--- src/rtl/tff_count_ctrl_if.sv ---
// Control/observation bundle for the T-flip-flop count controller.
// The requester drives the run request; the controller reports the bank.
interface tff_count_ctrl_if #(
  parameter int WIDTH = 4
);
  logic             start;
  logic             up;
  logic [WIDTH-1:0] limit;
  logic             pause;
  logic [WIDTH-1:0] t_vec;
  logic [WIDTH-1:0] q;
  logic             busy;
  logic             done;

  modport master (
    output start, up, limit, pause,
    input  t_vec, q, busy, done
  );

  modport slave (
    input  start, up, limit, pause,
    output t_vec, q, busy, done
  );
endinterface

--- src/rtl/tff_count_ctrl.sv ---
// Bounded up/down counter built from a T-flip-flop bank.
// The bank only ever sees q <= q ^ t_vec; the FSM shapes t_vec.
module tff_count_ctrl #(
  parameter int WIDTH = 4
) (
  input  logic           clk,
  input  logic           reset,
  tff_count_ctrl_if.slave bus
);

  typedef enum logic [1:0] {
    IDLE,
    RUN,
    HOLD,
    DONE
  } state_t;

  state_t           state;
  state_t           state_nxt;
  logic [WIDTH-1:0] q;
  logic [WIDTH-1:0] t_vec;
  logic [WIDTH-1:0] end_r;
  logic [WIDTH-1:0] init;
  logic [WIDTH-1:0] inc_tog;
  logic [WIDTH-1:0] dec_tog;
  logic             dir_r;
  logic             busy_r;
  logic             done_r;
  logic             all_one;
  logic             all_zero;
  logic             at_end;

  assign init   = bus.up ? '0 : bus.limit;
  assign at_end = (q == end_r);

  // Bit i toggles when every lower bit is 1 (increment) or 0 (decrement).
  always_comb begin
    inc_tog  = '0;
    dec_tog  = '0;
    all_one  = 1'b1;
    all_zero = 1'b1;
    for (int i = 0; i < WIDTH; i++) begin
      inc_tog[i] = all_one;
      dec_tog[i] = all_zero;
      all_one    = all_one & q[i];
      all_zero   = all_zero & ~q[i];
    end
  end

  always_comb begin
    t_vec     = '0;
    state_nxt = state;
    unique case (state)
      IDLE: begin
        if (bus.start) begin
          t_vec     = q ^ init;
          state_nxt = RUN;
        end
      end
      RUN: begin
        if (at_end) begin
          state_nxt = DONE;
        end else if (bus.pause) begin
          state_nxt = HOLD;
        end else begin
          t_vec = dir_r ? inc_tog : dec_tog;
        end
      end
      HOLD: begin
        if (!bus.pause) state_nxt = RUN;
      end
      DONE: begin
        state_nxt = IDLE;
      end
      default: begin
        state_nxt = IDLE;
      end
    endcase
  end

  always_ff @(posedge clk) begin
    if (reset) begin
      state  <= IDLE;
      q      <= '0;
      dir_r  <= 1'b0;
      end_r  <= '0;
      busy_r <= 1'b0;
      done_r <= 1'b0;
    end else begin
      state  <= state_nxt;
      q      <= q ^ t_vec;
      busy_r <= (state_nxt == RUN) || (state_nxt == HOLD);
      done_r <= (state_nxt == DONE);
      if (state == IDLE && bus.start) begin
        dir_r <= bus.up;
        end_r <= bus.up ? bus.limit : '0;
      end
    end
  end

  assign bus.t_vec = t_vec;
  assign bus.q     = q;
  assign bus.busy  = busy_r;
  assign bus.done  = done_r;

endmodule

--- src/flat_wrapper.sv ---
// flat-port wrapper written by rule: the top's interface ports become plain ports
module tff_count_ctrl_flat 
#(
  parameter int WIDTH = 4
)
  (clk, reset, bus_start, bus_up, bus_limit, bus_pause, bus_t_vec, bus_q, bus_busy, bus_done);
  tff_count_ctrl_if #(.WIDTH(WIDTH)) bus_i ();
  input  logic clk;
  input  logic reset;
  input wire logic [$bits(bus_i.start)-1:0] bus_start;
  input wire logic [$bits(bus_i.up)-1:0] bus_up;
  input wire logic [$bits(bus_i.limit)-1:0] bus_limit;
  input wire logic [$bits(bus_i.pause)-1:0] bus_pause;
  output wire logic [$bits(bus_i.t_vec)-1:0] bus_t_vec;
  output wire logic [$bits(bus_i.q)-1:0] bus_q;
  output wire logic [$bits(bus_i.busy)-1:0] bus_busy;
  output wire logic [$bits(bus_i.done)-1:0] bus_done;
  assign bus_i.start = bus_start;
  assign bus_i.up = bus_up;
  assign bus_i.limit = bus_limit;
  assign bus_i.pause = bus_pause;
  assign bus_t_vec = bus_i.t_vec;
  assign bus_q = bus_i.q;
  assign bus_busy = bus_i.busy;
  assign bus_done = bus_i.done;
  tff_count_ctrl #(.WIDTH(WIDTH)) u_core (.clk(clk), .reset(reset), .bus(bus_i));
endmodule
--- config.mk ---
export PLATFORM = asap7
export DESIGN_NAME = tff_count_ctrl_flat
export DESIGN_NICKNAME = d
export VERILOG_FILES = /design/src/rtl/tff_count_ctrl_if.sv /design/src/rtl/tff_count_ctrl.sv /design/src/flat_wrapper.sv
export SDC_FILE = /design/constraint.sdc
export NUM_CORES = 1
export LEC_CHECK = 0
export ABC_AREA = 0
export BUFFER_PORTS_ARGS = -buffer_cell BUFx2_ASAP7_75t_R
export CAP_MARGIN = 20
export CORE_ASPECT_RATIO = 1.2
export CORE_UTILIZATION = 35
export CORNER = BC
export CTS_CLUSTER_DIAMETER = 30
export DETAILED_ROUTE_END_ITERATION = 7
export PLACE_DENSITY = 0.58
export SLEW_MARGIN = 10
export SYNTH_ARGS = -nofsm -noshare
export SYNTH_HDL_FRONTEND = slang
export SYNTH_SLANG_ARGS = --single-unit
--- constraint.sdc ---
# times in ps, capacitances in fF
create_clock -name clk -period 200 [get_ports clk]
set_input_delay 20 -clock clk [delete_from_list [all_inputs] [get_ports clk]]
set_output_delay 20 -clock clk [all_outputs]
set_load 1 [all_outputs]
==> summary.txt, run 1 <==
Status
  – Run status: complete, but fails checks
  – Violations in the final reports: negative setup slack

STA
  – Fin crit share: 1.014
  – Final worst clock skew: between 2 and 2.5 ps
  – Hold Fails Final Rpt: 0
  – Final worst setup slack: -2.758 ps
  – Max-slew headroom: 0.8263
  – Setup repair after global routing missed its margin: yes
  – Setup violation total in the final timing report: 3
  – Timing-limited maximum frequency: 4932 MHz
  – Crit path time final: 202.8 ps
  – Slew @ Worst Pin: about 56 ps
  – Final slew viol count: 0

Global routing
  – Vias in the first global route: 958
  – Maximum number of pins on one net before global-route repair: 14
  – Total Routing Usage GR: 0.04710
  – Residual overflow from global routing: 0
  – Wire length of the first global-routing pass: 392 µm

Cells and area
  – Post-route standard cell area excluding fillers: about 17 µm²
  – Fraction of final layout cells with drive strength greater than 1: 0.5373
  – Total number of nets in the final design: 144
  – Synth-to-layout area growth: 28.35%
  – # diodes: 0

Die
  – Starting utilization of the core area: 0.3660
  – Die Y: 8.692 µm
  – Die Span X: around 7.6 µm
  – Core Footprint: 35.69 µm²
  – Number of ports placed on the die boundary: 19
  – Total die area: between 60 and 70 µm²
  – Total number of placement rows: 24

Critical path
  – Critical Path Source Type: flop
  – Depth of the worst register-to-register path: 6
  – Critical path origin: u_core.end_r[3]
  – Worst flop-to-flop path endpoint: u_core.state[0]
  – Critical Path Sink Type: output pin
  – WP data required: 180 ps
  – Worst r2r src: u_core.end_r[3]
  – Worst endpoint data arrival time: 183 ps
  – Worst reg2reg setup slack: 28 ps
  – Maximum fanout along the worst path: 4
  – Setup crit end: bus_t_vec[0]
  – Crit Path Class: reg -> out

Route
  – Vias per inst: 5.357
  – Count of vias placed by the detailed router: 975
  – Number of nets with antenna violations after detailed routing: 0
  – Residual DRC count: 0
  – Average routed wire per standard cell: 1.357 µm
  – First drt pass iteration count: 2
  – Drt total wl: 247 µm
  – Initial drt markers: 33

Yosys
  – Library cell with the largest summed area after synthesis: DFFHQNx1
  – Number of flip-flops and latches in the synthesized netlist: 13
  – Ys async rst share: 0
  – Leading cell types by total area after synthesis: DFFHQNx1, XNOR2x2, AND3x1, OA21x2, AND2x2
  – Net count after synthesis: between 100 and 150
  – Dominant register cell in the synthesized netlist: DFFHQNx1
  – Proportion of synthesized chip area in sequential cells: 0.2902
  – Avg Cell Area, Syn: ~0.13 µm²
  – Post-synthesis cell area: 13.06 µm²
  – Fraction of synthesized cell area taken by the top area cell type: 0.2902
  – Number of library cell types mapped by synthesis: 27
  – Post-Synthesis Cells: ~100
  – Yosys warning total: 1

Clocking
  – Cell at the root of the clock tree: BUFx2
  – CTS Buffer Depth: 2
  – Sinks on the clock net: 13
  – CTS tree: done
  – Latest clock arrival within the worst-skew pair: around 32 ps
  – Total clock buffers created by CTS: 3
  – H-Tree Depth: 1
  – Clock input transition at the sequential cells of the worst setup and hold paths: 19 ps

Pwr
  – Switching fraction of total power: 0.3583
  – Switching power: 0.1560 mW
  – Power density relative to cell area: 25,960 mW/mm²
  – Static leakage power: 11.18 nW
  – Share of total power in combinational logic: 0.545
  – Sequential share of power: 0.313
  – Share of power burned in the clock network: 0.141
  – Worst IR drop on VDD: 7467 µV
  – Pint: 0.2792 mW

Placed design
  – Routability-driven placement congestion ratio: 0.4809
  – Port Buffer Count: 18
  – DP Wirelength: 185.5 µm
  – Post-place instance area: between 15 and 20 µm²
  – Worst Setup Slack post-DPL: 18.38 ps

Hold path
  – Hold WC Path Type: in -> reg
  – Hold-critical path depth: 3

Flow run
  – Max-cap violation count: 0
==> critical path, stage by stage (launching register included) <==
cell and delay, ps:
DFFHQNx1 44, XOR2x2 22, OR4x2 38, AND2x4 19, AO21x1 15, BUFx3 13
==> flip-flops by register name, indices dropped and copies added, names as in the netlist <==
register         count
u_core.dir_r         1
u_core.end_r         4
u_core.bus.done      1
u_core.bus.busy      1
u_core.state         2
u_core.bus.q         4
==> what timing repair did <==
item / CTS / global route
pin swaps: 5 / 5
setup buffers: 8 / 2
endpoints found under the setup margin: 4 / 4
hold buffers: 1 / 0
hold endpoints to repair: 1 / 0
gates resized for setup: 5 / 1
==> placed cells by master, fill, tap and decap left out <==
cell type	count
BUFx3	19
AND4x2	1
OA211x2	2
NAND2x1	2
BUFx2	19
AOI221x1	1
OR3x1	3
AO32x1	1
NAND2x2	1
XOR2x2	3
DFFHQNx1	13
OR2x4	1
OA21x2	7
AO21x2	3
NOR2x1	8
AND3x1	9
AND2x2	7
OA221x2	2
AOI211x1	1
OAI22x1	2
INVx1	13
XOR2x1	1
OR4x2	1
AO21x1	4
AOI21x1	4
XNOR2x2	5
AND2x4	1
==> Yosys cell counts, types with 4 or more instances <==
master	number
AND3x1	9
AND2x2	8
XNOR2x2	5
INVx1	13
BUFx2	4
OA21x2	7
NOR2x1	8
DFFHQNx1	13
AO21x1	4
AOI21x1	4
==> power groups by stage <==
stage / Combinational [mW] / Clock, mW / Sequential (mW)
after floorplan: 0.182 / 0 / 0.142
after global placement: 0.205 / 0 / 0.143
after detailed placement: 0.206 / 0 / 0.143
after CTS: 0.233 / 0.0618 / 0.136
after global routing: 0.247 / 0.0638 / 0.137
final: 0.237 / 0.0616 / 0.136
==> cells by family (layout without fill, tap and decap cells) <==
kind of cell    after synthesis  count (layout)  share of synthesized area
simple gates                 34              34                     0.2377
compound gates               27              27                     0.2545
buf+inv                      21              51                     0.1060
flops                        13              13                     0.2902
xor+xnor                      9               9                     0.1116
==> worst min-delay path by stage <==
stage          slack (ps)    from              end
3_3_place_gp           34   reset  u_core.state[1]
4_1_cts                 9   reset  u_core.state[1]
2_1_floorplan          31  bus_up     u_core.dir_r
5_1_grt                10   reset  u_core.state[1]
6_report                9   reset  u_core.state[1]
3_5_place_dp           34   reset  u_core.state[1]
==> cell type report <==
cell class	instances	area, µm²
inverter	13	0.5686
fill	210	18.92
sequential	13	3.791
timing repair buffer	34	2.756
multi-input combinational	70	7.961
tap	48	1.400
clock buffer	4	0.2916
==> stage by stage <==
step                      total power, mW  utilization  TNS [ps]  hold WS, ps  instances
after CTS                          0.4313       0.4645    -9.303        9.036        180
after global routing               0.4477       0.4698    -27.25        9.539        182
final                              0.4352       0.4698    -7.467        8.656        182
after detailed placement           0.3491       0.4314         0        33.80        167
after global placement             0.3478       0.4314         0        33.89        167
after floorplan                    0.3239            -         0        31.08        104
==> metal layers <==
metal	track usage	routed length (µm)	share of wire	vias to the layer above
M6	0	0	0	0
M2	0.08272	86	0.35	522
M5	0.02559	13	0.053	0
M1	-	-	-	404
M3	0.1001	130	0.53	35
M7	0	0	0	-
M4	0.01994	16	0.065	14
(Power assumes the default switching activity.)
==> run 2, diff against run 1 <==
- CTS_BUF_LIST: default -> BUFx16f_ASAP7_75t_R
==> summary.txt, run 2 (synthesis gave the netlist of run 1 again) <==
Route
  – Count of vias placed by the detailed router: 970 (was 975)
  – Number of nets with antenna violations after detailed routing: 0 (unchanged)
  – WL M4: 17 µm (was 16 µm)
  – Uppermost layer routed: M5 (unchanged)
  – Residual DRC count: 0 (unchanged)
  – First drt pass iteration count: 2 (unchanged)
  – M2 routed wirelength after detailed routing: 87 µm (was 86 µm)
  – M3 WL: 122 µm (was 130 µm)
  – Vias per inst: 5.389 (was 5.357)
  – Initial drt markers: 37 (was 33)
  – Drt total wl: 243 µm (was 247 µm)
  – Average routed wire per standard cell: 1.350 µm (was 1.357 µm)

Clocking
  – CTS tree: done (unchanged)
  – Cell at the root of the clock tree: BUFx16f (was BUFx2)
  – Total clock buffers created by CTS: 3 (unchanged)
  – Sinks on the clock net: 13 (unchanged)
  – Latest clock arrival within the worst-skew pair: 28 ps (was 32 ps)
  – H-Tree Depth: 1 (unchanged)
  – CTS Buffer Depth: 2 (unchanged)
  – Clock input transition at the sequential cells of the worst setup and hold paths: 7 ps (was 19 ps)

Cells and area
  – Fraction of final layout cells with drive strength greater than 1: 0.5303 (was 0.5373)
  – Total number of nets in the final design: 142 (was 144)
  – Synth-to-layout area growth: 32.59% (was 28.35%)
  – End-of-flow core utilization: 0.4853 (was 0.4698)
  – Largest registers in the final layout: u_core.bus.q (4), u_core.end_r (4), u_core.state (2) (unchanged)
  – Most common cell after layout, fill and taps aside: BUFx3
  – Most frequent cells in the layout: BUFx3, BUFx2, INVx1, DFFHQNx1, AND3x1 (was BUFx2, BUFx3, INVx1, DFFHQNx1, AND3x1)
  – Post-route non-filler standard cell count: 180 (was 182)
  – # diodes: 0 (unchanged)

Flow run
  – Max-cap violation count: 0 (unchanged)

Critical path
  – WP data required: 180 ps (about the same)
  – Critical Path Source Type: flop (unchanged)
  – Worst reg2reg setup slack: 25 ps (was 28 ps)
  – Crit Path Class: reg -> out (unchanged)
  – Critical Path Sink Type: output pin (unchanged)
  – Worst endpoint data arrival time: 178 ps (was 183 ps)
  – Maximum fanout along the worst path: 4 (unchanged)

Global routing
  – Maximum number of pins on one net before global-route repair: 14 (unchanged)
  – Total Routing Usage GR: 0.04731 (was 0.04710)
  – Residual overflow from global routing: 0 (unchanged)
  – Wire length of the first global-routing pass: 384 µm (was 392 µm)
  – Vias in the first global route: 929 (was 958)

STA
  – Fin crit share: 0.9888 (was 1.014)
  – Final worst clock skew: 1.018 ps (was 2.290 ps)
  – Crit path time final: 197.8 ps (was 202.8 ps)
  – Final slew viol count: 0 (unchanged)
  – Setup repair after global routing missed its margin: yes (unchanged)
  – Setup violation total in the final timing report: 0 (was 3)
  – Hold slack final: 4.392 ps (was 8.656 ps)
  – Timing-limited maximum frequency: 5057 MHz (was 4932 MHz)
  – Slew @ Worst Pin: 56.82 ps (was 55.59 ps)
  – Max-slew headroom: 0.8224 (was 0.8263)
  – Hold Fails Final Rpt: 0 (unchanged)

Pwr
  – Static leakage power: 11.84 nW (was 11.18 nW)
  – Total chip power: 0.5571 mW (was 0.4352 mW)
  – Power density relative to cell area: 32,170 mW/mm² (was 25,960 mW/mm²)
  – Worst IR drop on VDD: 13,830 µV (was 7467 µV)

Hold path
  – Hold WC Path Type: in -> reg (unchanged)

Status
  – Run status: completed (was complete, but fails checks)

Placed design
  – DP Wirelength: 185.5 µm (unchanged)
  – Routability-driven placement congestion ratio: 0.4809 (unchanged)
  – Number of placed cells counting well taps: 167 (unchanged)
  – Port Buffer Count: 18 (unchanged)

Die
  – Die Y: 8.692 µm (unchanged)
  – Number of ports placed on the die boundary: 19 (unchanged)
  – Total die area: 65.86 µm² (unchanged)
  – Starting utilization of the core area: 0.3660 (unchanged)
  – Core Footprint: 35.69 µm² (unchanged)
  – Total number of placement rows: 24 (unchanged)
  – Die Span X: 7.577 µm (unchanged)
==> run 2: cell type report <==
type	instances	area, µm²
flip-flops and latches	13	3.791
fillers	202	18.37
well taps	48	1.400
multi-input cells	70	7.961
repair buffers	32	2.581
inverters	13	0.5832
clock buffers	3	0.9623
clock inverters	1	0.04374
==> run 2: final timing paths <==
check / startpoint / endpoint / cells past startpoint
max: u_core.end_r[3] / bus_t_vec[0] / 5
min: reset / u_core.state[1] / 2
max reg2reg: u_core.state[0] / u_core.bus.q[2] / 6
min reg2reg: u_core.end_r[3] / u_core.end_r[3] / 2
==> run 2: repair_timing <==
action / 4_1_cts / 5_1_grt
gates cloned: 0 / 0
resized for setup: 3 / 3
setup buffers: 4 / 5
setup endpoints to repair: 4 / 3
hold buffers: 0 / 0
pin swaps: 1 / 5
==> run 2: per-stage QoR <==
step	worst slack (ps)	instance area, µm²	setup TNS (ps)
finish	2.249	17.32	0
global route	-0.2870	17.32	-0.2870
CTS	0.5683	16.84	0
detailed placement	18.38	15.40	0
global placement	20.09	15.40	0
floorplan	24.44	13.06	0
==> run 2: where the power goes <==
part | internal [mW] | switching (mW) | total (mW)
Combinational | 0.127 | 0.106 | 0.233
Sequential | 0.125 | 0.0147 | 0.140
Clock | 0.138 | 0.0467 | 0.184
Total | 0.390 | 0.168 | 0.557
==> run 2: critical path, stage by stage (launching register included) <==
cell and delay (ps):
DFFHQNx1 41, XOR2x2 22, OR4x2 39, AND2x4 19, AO21x1 15, BUFx3 13
==> run 2: metal layers <==
metal,global-route usage,vias to the layer above
M1,-,400
M2,0.08272,524
M3,0.09544,31
M4,0.02555,15
M5,0.02747,0
M6,0,0
M7,0,-
==> run 3, diff against run 2 <==
--- a/config.mk
+++ b/config.mk
@@ -15,4 +15,5 @@
 export CTS_CLUSTER_DIAMETER = 30
 export DETAILED_ROUTE_END_ITERATION = 7
+export MAX_ROUTING_LAYER = M5
 export PLACE_DENSITY = 0.58
 export SLEW_MARGIN = 10
==> constraint.sdc (replaced) <==
# times in ps, capacitances in fF
create_clock -name clk -period 200 [get_ports clk]
set_input_delay 40 -clock clk [delete_from_list [all_inputs] [get_ports clk]]
set_output_delay 40 -clock clk [all_outputs]
set_load 1 [all_outputs]
==> summary.txt, run 3 (synthesis gave the netlist of run 1 again) <==
Status
  – Run status: complete, but fails checks (was completed)
  – Violations in the final reports: negative setup slack

Cells and area
  – Fraction of final layout cells with drive strength greater than 1: 0.5263 (was 0.5303)
  – Most frequent cells in the layout: BUFx3, INVx1, BUFx2 (was BUFx3, BUFx2, INVx1, DFFHQNx1, AND3x1)
  – Multi-input logic area: 7.961 µm² (unchanged)
  – Post-route standard cell area excluding fillers: 17.41 µm² (was 17.32 µm²)
  – Number of inserted filler cells in the final layout: 206 (was 202)
  – Largest registers in the final layout: u_core.bus.q (4), u_core.end_r (4), u_core.state (2) (unchanged)
  – # diodes: 0 (unchanged)
  – Most common cell after layout, fill and taps aside: BUFx3 (unchanged)
  – End-of-flow core utilization: 0.4877 (was 0.4853)
  – Total number of nets in the final design: 143 (was 142)
  – Post-route non-filler standard cell count: 181 (was 180)
  – Storage element area: 3.791 µm² (unchanged)
  – Synth-to-layout area growth: 33.26% (was 32.59%)

Clocking
  – CTS tree: done (unchanged)
  – H-Tree Depth: 1 (unchanged)
  – Quantity of hold-fixing buffers added after cts: 0 (unchanged)
  – Sinks on the clock net: 13 (unchanged)
  – CTS Buffer Depth: 2 (unchanged)
  – Clock input transition at the sequential cells of the worst setup and hold paths: 7 ps (about the same)
  – Cell at the root of the clock tree: BUFx16f (unchanged)
  – Total clock buffers created by CTS: 3 (unchanged)
  – Latest clock arrival within the worst-skew pair: 27 ps (was 28 ps)

STA
  – Timing-limited maximum frequency: 4635 MHz (was 5057 MHz)
  – Slew @ Worst Pin: 56.76 ps (was 56.82 ps)
  – Fin crit share: 1.079 (was 0.9888)
  – Max-slew headroom: 0.8226 (was 0.8224)
  – Final worst setup slack: -15.77 ps (was 2.249 ps)
  – Crit path time final: 215.8 ps (was 197.8 ps)
  – Final worst clock skew: 0.9730 ps (was 1.018 ps)
  – Setup violation total in the final timing report: 4 (was 0)
  – Hold Fails Final Rpt: 0 (unchanged)
  – Final slew viol count: 0 (unchanged)
  – Final total negative setup slack: -54.60 ps (was 0 ps)
  – Setup repair after global routing missed its margin: yes (unchanged)

Pwr
  – Power density relative to cell area: 31,990 mW/mm² (was 32,170 mW/mm²)
  – Static leakage power: 11.94 nW (was 11.84 nW)
  – Worst IR drop on VDD: 10,080 µV (was 13,830 µV)

Global routing
  – Residual overflow from global routing: 0 (unchanged)
  – Maximum number of pins on one net before global-route repair: 12 (was 14)
  – Wire length of the first global-routing pass: 410 µm (was 384 µm)
  – Vias in the first global route: 953 (was 929)
  – Total Routing Usage GR: 0.06427 (was 0.04731)

Critical path
  – WP data required: 160 ps (was 180 ps)
  – Critical Path Sink Type: output pin (unchanged)
  – Worst r2r src: u_core.state[0] (unchanged)
  – Critical Path Source Type: flop (unchanged)
  – Crit Path Class: reg -> out (unchanged)
  – Critical path origin: u_core.end_r[0] (was u_core.end_r[3])
  – Depth of the worst register-to-register path: 7 (was 6)
  – Worst endpoint data arrival time: 176 ps (was 178 ps)
  – Worst flop-to-flop path endpoint: u_core.bus.q[3] (was u_core.bus.q[2])
  – Worst reg2reg setup slack: 16 ps (was 25 ps)
  – Maximum fanout along the worst path: 4 (unchanged)

Route
  – Number of nets with antenna violations after detailed routing: 0 (unchanged)
  – Vias per inst: 5.298 (was 5.389)
  – M2 routed wirelength after detailed routing: 95 µm (was 87 µm)
  – Residual DRC count: 0 (unchanged)
  – M3 WL: 120 µm (was 122 µm)
  – WL M4: 17 µm (unchanged)
  – Initial drt markers: 15 (was 37)
  – Count of vias placed by the detailed router: 959 (was 970)
  – Drt total wl: 248 µm (was 243 µm)
  – First drt pass iteration count: 2 (unchanged)
  – Average routed wire per standard cell: 1.370 µm (was 1.350 µm)
  – Uppermost layer routed: M5 (unchanged)

Die
  – Total die area: 65.86 µm² (unchanged)
  – Core Footprint: 35.69 µm² (unchanged)
  – Total number of placement rows: 24 (unchanged)
  – Die Span X: 7.577 µm (unchanged)
  – Die Y: 8.692 µm (unchanged)
  – Starting utilization of the core area: 0.3660 (unchanged)
  – Number of ports placed on the die boundary: 19 (unchanged)

Hold path
  – Worst hold start: reset (unchanged)
  – Hold WC Path Type: in -> reg (unchanged)
  – Hold-critical path depth: 2 (unchanged)
  – Hold-critical path endpoint: u_core.state[1] (unchanged)

Flow run
  – Max-cap violation count: 0 (unchanged)

Placed design
  – Number of placed cells counting well taps: 171 (was 167)
  – Port Buffer Count: 18 (unchanged)
  – Post-place instance area: 15.75 µm² (was 15.40 µm²)
  – DP Wirelength: 191.2 µm (was 185.5 µm)
  – Routability-driven placement congestion ratio: 0.5224 (was 0.4809)
==> run 3: timing repair <==
action / CTS / global route
pin swaps: 6 / 2
setup buffers: 5 / 1
endpoints found under the setup margin: 4 / 4
resized for setup: 6 / 0
==> run 3: how the worst max path moves through the flow <==
stage	end	slack, ps	cells past startpoint
after global placement	bus_t_vec[0]	5	5
final	bus_t_vec[0]	-16	5
after global routing	bus_t_vec[0]	-19	5
after detailed placement	bus_t_vec[0]	4	5
after floorplan	bus_t_vec[0]	7	5
after CTS	bus_t_vec[0]	-17	5
==> run 3: layer usage <==
| metal | track usage | vias up |
|---|---|---|
| M7 | - | - |
| M3 | 0.09683 | 42 |
| M4 | 0.01745 | 16 |
| M1 | - | 403 |
| M5 | 0.02934 | 0 |
| M2 | 0.09881 | 498 |
| M6 | - | 0 |
==> run 3: power by group <==
group | switching [mW] | internal [mW]
clock | 0.0464 | 0.138
combinational | 0.108 | 0.127
sequential | 0.0125 | 0.125
total | 0.167 | 0.390
==> run 3: through the flow <==
step	worst slack [ps]	power, mW	hold slack [ps]
2_1_floorplan	7.139	0.3239	51.08
3_3_place_gp	5.400	0.3535	53.60
3_5_place_dp	4.370	0.3558	53.89
4_1_cts	-16.71	0.5572	24.33
5_1_grt	-19.36	0.5719	25.79
6_report	-15.77	0.5568	24.59
==> run 3: area by class of cell <==
| type | count | area share |
|---|---|---|
| Sequential cell | 13 | 0.2178 |
| Tap cell | 48 | 0.08040 |
| Inverter | 13 | 0.03266 |
| Clock inverter | 1 | 0.002513 |
| Multi-Input combinational cell | 70 | 0.4573 |
| Clock buffer | 3 | 0.05528 |
| Timing Repair Buffer | 33 | 0.1541 |
==> run 3: worst max-delay path, cell delays in order, from the launching register on <==
cell and delay [ps]:
DFFHQNx1 40, XOR2x2 22, OR4x2 39, AND2x4 19, AO21x1 16, BUFx3 13
